--- config.mk ---
export PLATFORM = asap7
export DESIGN_NAME = shift_feeder
export DESIGN_NICKNAME = d
export VERILOG_FILES = /design/src/rtl/shift_feeder.sv
export SDC_FILE = /design/constraint.sdc
export NUM_CORES = 1
export LEC_CHECK = 0
export ABC_AREA = 1
export BUFFER_PORTS_ARGS = -buffer_cell BUFx4_ASAP7_75t_R
export CAP_MARGIN = 20
export CORE_AREA = 2 2 17.9 18.1
export CORNER = BC
export DETAILED_ROUTE_END_ITERATION = 10
export DIE_AREA = 0 0 19.9 20.1
export GPL_TIMING_DRIVEN = 0
export SLEW_MARGIN = 20
export SYNTH_ARGS = -nofsm -noshare
export SYNTH_HDL_FRONTEND = slang
export SYNTH_SLANG_ARGS = --single-unit
export TNS_END_PERCENT = 100
--- constraint.sdc ---
# times in ps, capacitances in fF
create_clock -name i_clk -period 350 [get_ports i_clk]
set_clock_uncertainty 15 [all_clocks]
set_input_delay 35 -clock i_clk [delete_from_list [all_inputs] [get_ports i_clk]]
set_output_delay 35 -clock i_clk [all_outputs]
set_load 1 [all_outputs]
--- src/rtl/shift_feeder.sv ---
// Byte FIFO feeding a 74hc595 shift driver through a start/ready handshake.
// Optional dropped-write counter is built when SHIFT_FEEDER_OVF_CNT_EN is defined.
module shift_feeder #(
    parameter int DEPTH = 8
) (
    input  logic       i_clk,
    input  logic       i_Rst_n,
    input  logic [7:0] i_Wr_Data,
    input  logic       i_Wr_En,
    output logic       o_Full,
    output logic       o_Empty,
    output logic [4:0] o_Level,
    output logic [7:0] o_Data,
    output logic       o_Enable,
    input  logic       i_Ready,
    output logic       o_Busy,
    output logic       o_Ovf,
    output logic [7:0] o_Ovf_Cnt
);

    localparam int         AW      = (DEPTH > 1) ? $clog2(DEPTH) : 1;
    localparam logic [4:0] DEPTH_L = 5'(DEPTH);

    typedef enum logic [1:0] {
        IDLE      = 2'd0,
        ISSUE     = 2'd1,
        WAIT_BUSY = 2'd2,
        WAIT_DONE = 2'd3
    } state_t;

    logic [7:0]    mem_q [DEPTH];
    state_t        state_q, state_d;
    logic [AW-1:0] wr_ptr_q, wr_ptr_d;
    logic [AW-1:0] rd_ptr_q, rd_ptr_d;
    logic [4:0]    level_q, level_d;
    logic          full_q, empty_q;
    logic [7:0]    data_q;
    logic          enable_q, busy_q, ovf_q;
    logic          pop_s, push_s, drop_s;

    // A full FIFO still accepts a write when the head leaves in the same cycle.
    always_comb begin
        pop_s    = (state_q == ISSUE);
        push_s   = i_Wr_En && (!full_q || pop_s);
        drop_s   = i_Wr_En && full_q && !pop_s;
        wr_ptr_d = push_s ? (wr_ptr_q + AW'(1)) : wr_ptr_q;
        rd_ptr_d = pop_s  ? (rd_ptr_q + AW'(1)) : rd_ptr_q;
        case ({push_s, pop_s})
            2'b10:   level_d = level_q + 5'd1;
            2'b01:   level_d = level_q - 5'd1;
            default: level_d = level_q;
        endcase
    end

    always_comb begin
        state_d = state_q;
        case (state_q)
            IDLE: begin
                if (!empty_q && i_Ready) state_d = ISSUE;
                else                     state_d = IDLE;
            end
            ISSUE:   state_d = WAIT_BUSY;
            WAIT_BUSY: begin
                if (!i_Ready) state_d = WAIT_DONE;
                else          state_d = WAIT_BUSY;
            end
            WAIT_DONE: begin
                if (i_Ready) state_d = IDLE;
                else         state_d = WAIT_DONE;
            end
            default: state_d = IDLE;
        endcase
    end

    // Storage needs no reset: the pointers define which entries are valid.
    always_ff @(posedge i_clk) begin
        if (push_s) begin
            mem_q[wr_ptr_q] <= i_Wr_Data;
        end
    end

    always_ff @(posedge i_clk) begin
        if (!i_Rst_n) begin
            state_q  <= IDLE;
            wr_ptr_q <= '0;
            rd_ptr_q <= '0;
            level_q  <= 5'd0;
            full_q   <= 1'b0;
            empty_q  <= 1'b1;
            data_q   <= 8'h00;
            enable_q <= 1'b0;
            busy_q   <= 1'b0;
            ovf_q    <= 1'b0;
        end else begin
            state_q  <= state_d;
            wr_ptr_q <= wr_ptr_d;
            rd_ptr_q <= rd_ptr_d;
            level_q  <= level_d;
            full_q   <= (level_d == DEPTH_L);
            empty_q  <= (level_d == 5'd0);
            enable_q <= (state_d == ISSUE);
            busy_q   <= (state_d != IDLE);
            if (state_d == ISSUE) begin
                data_q <= mem_q[rd_ptr_q];
            end
            if (drop_s) begin
                ovf_q <= 1'b1;
            end
        end
    end

`ifdef SHIFT_FEEDER_OVF_CNT_EN
    logic [7:0] ovf_cnt_q;

    // Saturating count of writes lost to a full FIFO.
    always_ff @(posedge i_clk) begin
        if (!i_Rst_n) begin
            ovf_cnt_q <= 8'h00;
        end else if (drop_s && (ovf_cnt_q != 8'hFF)) begin
            ovf_cnt_q <= ovf_cnt_q + 8'd1;
        end
    end

    assign o_Ovf_Cnt = ovf_cnt_q;
`else
    assign o_Ovf_Cnt = 8'h00;
`endif

    assign o_Full   = full_q;
    assign o_Empty  = empty_q;
    assign o_Level  = level_q;
    assign o_Data   = data_q;
    assign o_Enable = enable_q;
    assign o_Busy   = busy_q;
    assign o_Ovf    = ovf_q;

endmodule

==> out/results.tsv, run 1 <==
metric	value	unit
RSZ-0062 raised after global routing	false	
Clock Latency Late Sink	49	ps
die area	400	um^2
synthesized area	61.8	um^2
largest net degree at the start of global routing	15	
drt pass-1 iters	4	
Yosys cell types	27	
setup TNS	0	ps
Layout Utilization	0.283	
#FFs+latches synth	90	
All-Layer GR Usage	0.0385	
CP Capture Type	register	
top-area cell type share of the netlist area	0.425	
Die X-Extent	19.9	um
worst hold-check path type	in -> reg	
I/O pin count	38	
CP startpoint kind	register	
placed cell areas	68.5	um^2
cell area after layout	71.2	um^2
maxcap violations	0	
Final Worst Setup Slack	59.3	ps
leading area contributor after synthesis	DFFHQNx1	
Initial Utilization	0.245	
post-DP HPWL	917	um
Syn Inst Count	480	
Final setup viols	0	
Max Freq	3.44	GHz
crit path kind	reg -> reg	
status	finished clean	
Rows	59	
Pleak	44.1	nW
total power	0.00118	W
reg2reg path depth	11	
gr ovfl total	0	
htree depth	3	
die height	20.1	um
Worst Path Required	384	ps
Syn. warnings	1	
PortBufs	29	
CTS tree	built	
drt drc	0	
routed vias/inst	6.02	
drt wl/cell	1.89	um
vias in the first global route	3599	
first-pass GRT wire length	1940	um
Worst-path clk slew	21	ps
via count	3968	
share of layout cells above drive strength 1	0.222	
min Tclk post-route	291	ps
final hold viol count	0	
Mean Syn Cell Area	0.129	um^2
Post-CTS Repair Setup Buffers	0	
DR iter-0 viols	95	
root buffer cell	BUFx4	
Synth-to-Final Area Change	15.3	%
clock buffer depth	2	
DP Worst Slack	53.8	ps
GP Congestion	0.552	
clock tree sinks	90	
Worst Hold Path Cells	3	
core area	252	um^2
Final Max Tran Viols	0	
CTS Buf Count	9	
Post-Route WL	1250	um
nets	550	
Post-CTS Resized	0	
Critical Path AT	325	ps
Pwr Density	16600	nW/um^2
fin crit share	0.831	
Worst Path Max Fanout	7	
ANT cells	0	
peak supply drop	3.67	mV
post-route ant nets	0	
register area share after synthesis	0.425	
Slew @ Worst Pin	57.1	ps
most area-consuming cells after synthesis	DFFHQNx1, AO21x1, NOR2x1, OAI21x1, BUFx2	
Max-slew headroom	0.822	
-- area by class of cell --
cell class / count / area (um^2)
Multi-Input combinational cell: 318 / 30.0
Fill cell: 1172 / 181
Tap cell: 118 / 3.44
Clock inverter: 1 / 0.117
Tie cell: 8 / 0.350
Timing Repair Buffer: 38 / 3.62
Buffer: 37 / 3.89
Inverter: 34 / 1.55
Clock buffer: 15 / 1.97
Sequential cell: 90 / 26.2
-- cell usage in the layout, fill, tap and decap left out, types with 5 or more instances in the layout --
cell type	n
TIELOx1	8
BUFx4	38
NOR2x1	109
BUFx2	30
DFFHQNx1	90
AND2x2	7
AO21x1	119
INVx1	31
BUFx3	5
AOI21x1	10
AND3x1	8
BUFx6f	7
AO21x2	7
NAND2x1	15
OAI21x1	22
NAND3x1	5
-- cell usage after synthesis, drive strengths merged --
library cell and number:
BUF 37, DFFHQN 90, OA21 4, INV 34, TIELO 1, NAND2 16
FA 2, AND4 1, NOR3 2, AO21 126, AOI21 10, AND2 7
OA211 3, NOR2 110, XOR2 2, OAI21 22, AND3 8, NAND3 5
-- sequential cells by signal (all words and copies together), names as in the netlist, 2 cells and up --
name	cells
mem_q	64
wr_ptr_q	3
rd_ptr_q	3
o_Data	8
state_q	2
o_Level	5
-- critical path, cell delays in order, from the launching register on --
cell	delay [ps]
DFFHQNx1	50
INVx3	12
NAND2x2	18
NOR2x1	30
FAx1	38
INVx1	15
FAx1	42
INVx1	9
AO21x1	14
OAI21x1	12
NAND3x1	21
NOR2x1	9
-- stage by stage --
stage               hold slack [ps]  std cells
floorplan                      23.6        487
global route                   1.55        659
detailed placement             31.0        634
CTS                           0.550        659
global placement               31.1        634
finish                         1.60        659
-- cells by family (layout without fill, tap and decap cells) --
logic type / count (synthesis) / in the layout / synth area share
other: 1 / 8 / 0.000708
AND/OR/NAND/NOR: 149 / 149 / 0.222
AO/OA/AOI/OAI: 165 / 165 / 0.253
flip-flops: 90 / 90 / 0.425
adder cells (fa/ha/maj): 2 / 2 / 0.00661
XOR/XNOR: 2 / 2 / 0.00519
buffers and inverters: 71 / 125 / 0.0881
-- routing by layer --
layer  up-vias  wire [um]  part of all wire  GRT usage
M1        1656          -                 -          -
M2        2138        591              0.47     0.0985
M3         150        541              0.43     0.0674
M4          24         84             0.067     0.0107
M5           0         28             0.022     0.0124
M6           0          0                 0          0
M7           -          0                 0          0
-- path summary, 6_finish.rpt --
path | start | slack [ps] | endpoint
min reg2reg | o_Ovf | 31 | o_Ovf
min | i_Rst_n | 2 | state_q[1]
max reg2reg | state_q[0] | 59 | o_Full
max | state_q[0] | 59 | o_Full
-- what timing repair did --
item	4_1_cts	5_1_grt
endpoints found under the hold margin	67	0
setup endpoints to repair	0	0
hold buffers	9	0
-- report_power, final --
group | switching, W | internal [W]
Combinational | 0.000151 | 0.000176
Sequential | 0.0000576 | 0.000520
Clock | 0.000137 | 0.000142
Total | 0.000346 | 0.000839
No activity file was read; power rests on OpenSTA's default activity.
==> run 2: changes to the inputs <==
- ABC_AREA: 1 -> 0
- clock period: 350 -> 260 ps (I/O delays scaled with it)
==> out/results.tsv, run 2 <==
metric	value	unit	change
cell area after layout	74.1	um^2	+4.0%
worst hold-check path type	in -> reg		
Slew @ Worst Pin	58.6	ps	+1.55 ps
placed cell areas	68.7	um^2	+0.34%
Die X-Extent	19.9	um	unchanged
status	finished clean		
Syn. warnings	1		unchanged
Most Frequent Cell on Critical Path	FAx1		
Rows	59		unchanged
M4 WL post-DR	73	um	-13%
CP Capture Type	register		
#FFs+latches synth	90		unchanged
Simple-Gate Fraction of Synth Area	0.220		-0.00167
DR iter-0 viols	126		+33%
Post-synth ARST share	0		unchanged
Crit path max-delay family	compound AO/OA/AOI/OAI gates		
die height	20.1	um	unchanged
final hold viol count	0		unchanged
GP Congestion	0.532		-3.7%
peak supply drop	4.36	mV	+19%
register area share after synthesis	0.424		-0.00140
final hold slack	4.09	ps	+2.49 ps
Synth-to-Final Area Change	19.5	%	
compound-gate portion of the synthesized area	0.208		-0.0451
Mean Syn Cell Area	0.131	um^2	+1.6%
adder-cell share of the synthesized area	0.00659		-0.0000218
first-pass GRT wire length	2020	um	+4.0%
Pwr Density	22300	nW/um^2	+34%
vias in the first global route	3758		+4.4%
largest net degree at the start of global routing	17		+2
maxcap violations	0		unchanged
Critical Path AT	288	ps	-37 ps
root buffer cell	BUFx4		
most common cell in the netlist	NAND2x1		
commonest cells in the netlist	NAND2x1, DFFHQNx1, OA21x2, INVx1, OA211x2		
drt wl/cell	1.97	um	+4.3%
crit path kind	reg -> reg		
All-Layer GR Usage	0.0403		+0.00177
Pleak	51.4	nW	+17%
top-area cell type share of the netlist area	0.424		-0.00140
Worst Path Max Fanout	4		-3
crit-path cells	INVx2 > AND3x1 > BUFx6f > FAx1 > INVx1 > FAx1 > OA211x2 > AO32x1 > AO31x2		
gr ovfl total	0		unchanged
Final setup viols	0		unchanged
post-synthesis xor/xnor area fraction	0.0155		+0.0103
post-DP HPWL	929	um	+1.3%
Max Used Layer	M5		
Final Max Tran Viols	0		unchanged
clock tree sinks	90		unchanged
most area-consuming cells after synthesis	DFFHQNx1, NAND2x1, OA21x2, OA211x2, INVx1		
drt pass-1 iters	2		-2
PortBufs	29		unchanged
via count	4169		+5.1%
routed vias/inst	6.18		+2.6%
Yosys cell types	28		+3.7%
Worst path depth	9		-2
reg2reg path depth	9		-2
fin crit share	0.972		+0.141
WL M2	585	um	-1.0%
wire length on M3	629	um	+16%
CP startpoint kind	register		
I/O pin count	38		unchanged
Syn Inst Count	474		-1.3%
synthesized area	62.0	um^2	+0.33%
CP peak stage delay	48	ps	-3 ps
Max Freq	3.96	GHz	+15%
leading area contributor after synthesis	DFFHQNx1		
clock buffer depth	2		unchanged
Worst-path clk slew	21	ps	about the same
Worst Path Required	295	ps	-89 ps
Post-Route WL	1330	um	+6.8%
Synth Flop Type	DFFHQNx1		
Max-slew headroom	0.817		-0.00485
die area	400	um^2	unchanged
Buf/Inv on CP	3		unchanged
Layout Utilization	0.294		+0.0113
CTS Buf Count	9		unchanged
Biggest register	mem_q		
core area	252	um^2	unchanged
nets	566		+2.9%
Critical-path top delay cell	DFFHQNx2		
largest family of logic cells by synthesized area	simple AND/OR/NAND/NOR gates		
commonest non-fill, non-tap cell in the layout	NAND2x1		
CTS tree	built		
most frequent cells in the layout	NAND2x1, DFFHQNx1, OA21x2, INVx1, BUFx2		
Clock Latency Late Sink	50	ps	about the same
ANT cells	0		unchanged
min Tclk post-route	253	ps	-38.0 ps
Worst Hold Path Cells	3		unchanged
drt drc	0		unchanged
Initial Utilization	0.246		+0.000809
max FFs per register	64		unchanged
post-route ant nets	0		unchanged
share of layout cells above drive strength 1	0.434		+0.213
htree depth	3		unchanged
## run 2: area by class of cell
cell class	count	area (um^2)
fill	1192	178
multi-input combinational	278	27.9
sequential	90	26.3
timing repair buffer	60	5.32
buffer	41	5.03
tap	118	3.44
inverter	64	2.86
clock buffer	13	2.14
clock inverter	3	0.773
tie	8	0.350
## run 2: layer usage
metal  vias up  global-route usage
M4          37             0.00814
M7           -                   0
M6           0                   0
M5           0              0.0128
M2        2285              0.0983
M3         152              0.0769
M1        1695                   -
## run 2: through the flow
step	worst slack, ps	setup TNS [ps]	instances	power, W
global route	-1.75	-3.23	675	0.00170
detailed placement	-18.5	-40.3	628	0.00122
floorplan	0.0130	0	481	0.00115
global placement	-15.7	-34.9	628	0.00122
CTS	1.99	0	672	0.00165
finish	7.26	0	675	0.00165
## run 2: path summary, 6_finish.rpt
| kind | start | endpoint | slack (ps) |
|---|---|---|---|
| setup / recovery | state_q[0] | o_Empty | 7 |
| hold / removal | i_Rst_n | o_Enable | 4 |
| setup reg to reg | state_q[0] | o_Empty | 7 |
| hold reg to reg | o_Data[4] | o_Data[4] | 29 |
## run 2: logic make-up after synthesis
logic type / count (synthesis)
AND/OR/NAND/NOR: 152
AO/OA/AOI/OAI: 118
buffers and inverters: 105
flip-flops: 90
XOR/XNOR: 6
adder cells (fa/ha/maj): 2
other: 1
## run 2: worst register-to-register path, delay by kind of cell (launching register included)
| family | cells | stage delay (ps) |
|---|---|---|
| compound gates | 3 | 76 |
| fa+ha+maj | 2 | 55 |
| buf+inv | 3 | 42 |
| flops | 1 | 48 |
| simple gates | 1 | 20 |
## run 2: what timing repair did
item,4_1_cts,5_1_grt
setup buffers,4,3
setup endpoints to repair,3,2
gates resized for setup,2,0
hold endpoints to repair,72,0
cloned,0,0
pin swaps,1,2
hold buffers,24,0
## run 2: power breakdown
part           switching [W]  internal (W)  total, W
clock               0.000203      0.000232  0.000435
sequential         0.0000807      0.000695  0.000775
combinational       0.000172      0.000270  0.000441
total               0.000455       0.00120   0.00165
==> run 3: changes to the inputs <==
- PLACE_DENSITY_LB_ADDON: not set -> 0.15
==> out/results.tsv, run 3 (same netlist as run 2, synthesis figures left out) <==
metric	value	unit	change
Final Max Tran Viols	0		unchanged
ANT cells	0		unchanged
peak supply drop	4.67	mV	+7.2%
Worst-path clk slew	21	ps	about the same
Worst Path Max Fanout	7		+3
post-route ant nets	0		unchanged
Inst Count DP	628		unchanged
crit path kind	reg -> reg		
Worst Path Required	295	ps	about the same
first-pass GRT wire length	2210	um	+9.4%
clock buffer depth	2		unchanged
Slew @ Worst Pin	54.5	ps	-4.09 ps
clock tree sinks	90		unchanged
largest net degree at the start of global routing	17		unchanged
drt wl/cell	2.21	um	+12%
root buffer cell	BUFx4		
share of layout cells above drive strength 1	0.430		-0.00409
Pleak	51.0	nW	-0.75%
Initial Utilization	0.246		unchanged
vias in the first global route	3829		+1.9%
Final setup viols	0		unchanged
Max Freq	3.90	GHz	-1.3%
Clock Latency Late Sink	51	ps	about the same
routed vias/inst	6.30		+1.9%
I/O pin count	38		unchanged
status	finished clean		
placed cell areas	68.7	um^2	unchanged
core area	252	um^2	unchanged
PortBufs	29		unchanged
die area	400	um^2	unchanged
worst hold-check path type	in -> reg		
Synth-to-Final Area Change	18.5	%	
final hold viol count	0		unchanged
via count	4224		+1.3%
max FFs per register	64		unchanged
cell area after layout	73.5	um^2	-0.81%
CP startpoint kind	register		
Die X-Extent	19.9	um	unchanged
commonest non-fill, non-tap cell in the layout	NAND2x1		
All-Layer GR Usage	0.0453		+0.00501
Pwr Density	22400	nW/um^2	+0.56%
CTS Buf Count	9		unchanged
post-DP HPWL	1050	um	+13%
wire length on M3	689	um	+9.5%
RSZ-0062 raised after global routing	true		
Post-Route WL	1480	um	+12%
most frequent cells in the layout	NAND2x1, DFFHQNx1, OA21x2, INVx1, BUFx2		
Rows	59		unchanged
DR iter-0 viols	80		-37%
htree depth	3		unchanged
nets	562		-0.71%
M4 WL post-DR	72	um	-1.4%
Critical Path AT	291	ps	+3 ps
fin crit share	0.985		+0.0133
final hold slack	3.33	ps	-0.768 ps
maxcap violations	0		unchanged
min Tclk post-route	256	ps	+3.45 ps
die height	20.1	um	unchanged
gr ovfl total	0		unchanged
GP Congestion	0.545		+2.5%
drt pass-1 iters	4		+2
CTS tree	built		
Max-slew headroom	0.830		+0.0128
drt drc	0		unchanged
WL M2	668	um	+14%
Finished Layout Cells	671		-0.59%
Biggest register	mem_q		
CP Capture Type	register		
==> run 3: cell count changes in the layout (fill, tap and decap cells not counted) <==
cell	delta
INVx3	+1
BUFx3	-2
BUFx4f	-1
INVx6	+1
BUFx2	-2
CKINVDCx6p67	-1
==> run 3: cell type report <==
cell class | count | area [um^2]
buffer | 41 | 5.03
multi-input combinational | 278 | 27.9
fill | 1184 | 179
tap | 118 | 3.44
clock inverter | 4 | 0.612
tie | 8 | 0.350
clock buffer | 12 | 2.03
timing repair buffer | 56 | 5.00
inverter | 64 | 2.86
sequential | 90 | 26.3
==> run 3: critical path, stage by stage (launching register included) <==
cell and delay [ps]:
DFFHQNx2 48, INVx2 8, AND3x1 20, BUFx6f 16
FAx1 16, INVx1 17, FAx1 39, OA211x2 34
AO32x1 27, AND4x1 15
==> run 3: routing by layer <==
metal / share of wire / track usage / up-vias
M5: 0.036 / 0.0174 / 0
M6: 0 / 0 / 0
M4: 0.049 / 0.00892 / 40
M2: 0.45 / 0.109 / 2354
M7: 0 / 0 / -
M1: - / - / 1687
M3: 0.46 / 0.0858 / 143
==> run 3: path summary, 6_finish.rpt <==
path         startpoint   endpoint  slack [ps]  depth (start not counted)
max reg2reg  state_q[0]     o_Full           4                          9
min             i_Rst_n   o_Enable           3                          3
min reg2reg   o_Data[4]  o_Data[4]          30                          2
max          state_q[0]     o_Full           4                          9
==> run 3: stage by stage <==
step	power (W)	setup TNS [ps]	util	setup WS, ps
finish	0.00165	0	0.291	3.81
global route	0.00170	-1.18	0.291	-1.18
CTS	0.00165	0	0.291	0.647
detailed placement	0.00123	-29.8	0.273	-13.1
global placement	0.00122	-37.5	0.273	-15.5
floorplan	0.00115	0	-	0.0130
==> run 3: timing repair <==
| action | 4_1_cts | 5_1_grt |
|---|---|---|
| pin swaps | 1 | 5 |
| setup endpoints to repair | 3 | 2 |
| hold endpoints to repair | 72 | 0 |
| gates resized for setup | 2 | 0 |
| setup buffers | 3 | 2 |
| hold buffers | 22 | 0 |
==> run 3: power breakdown <==
group	switching, W	internal (W)	total (W)
sequential	0.0000815	0.000695	0.000776
combinational	0.000172	0.000266	0.000439
clock	0.000208	0.000224	0.000432
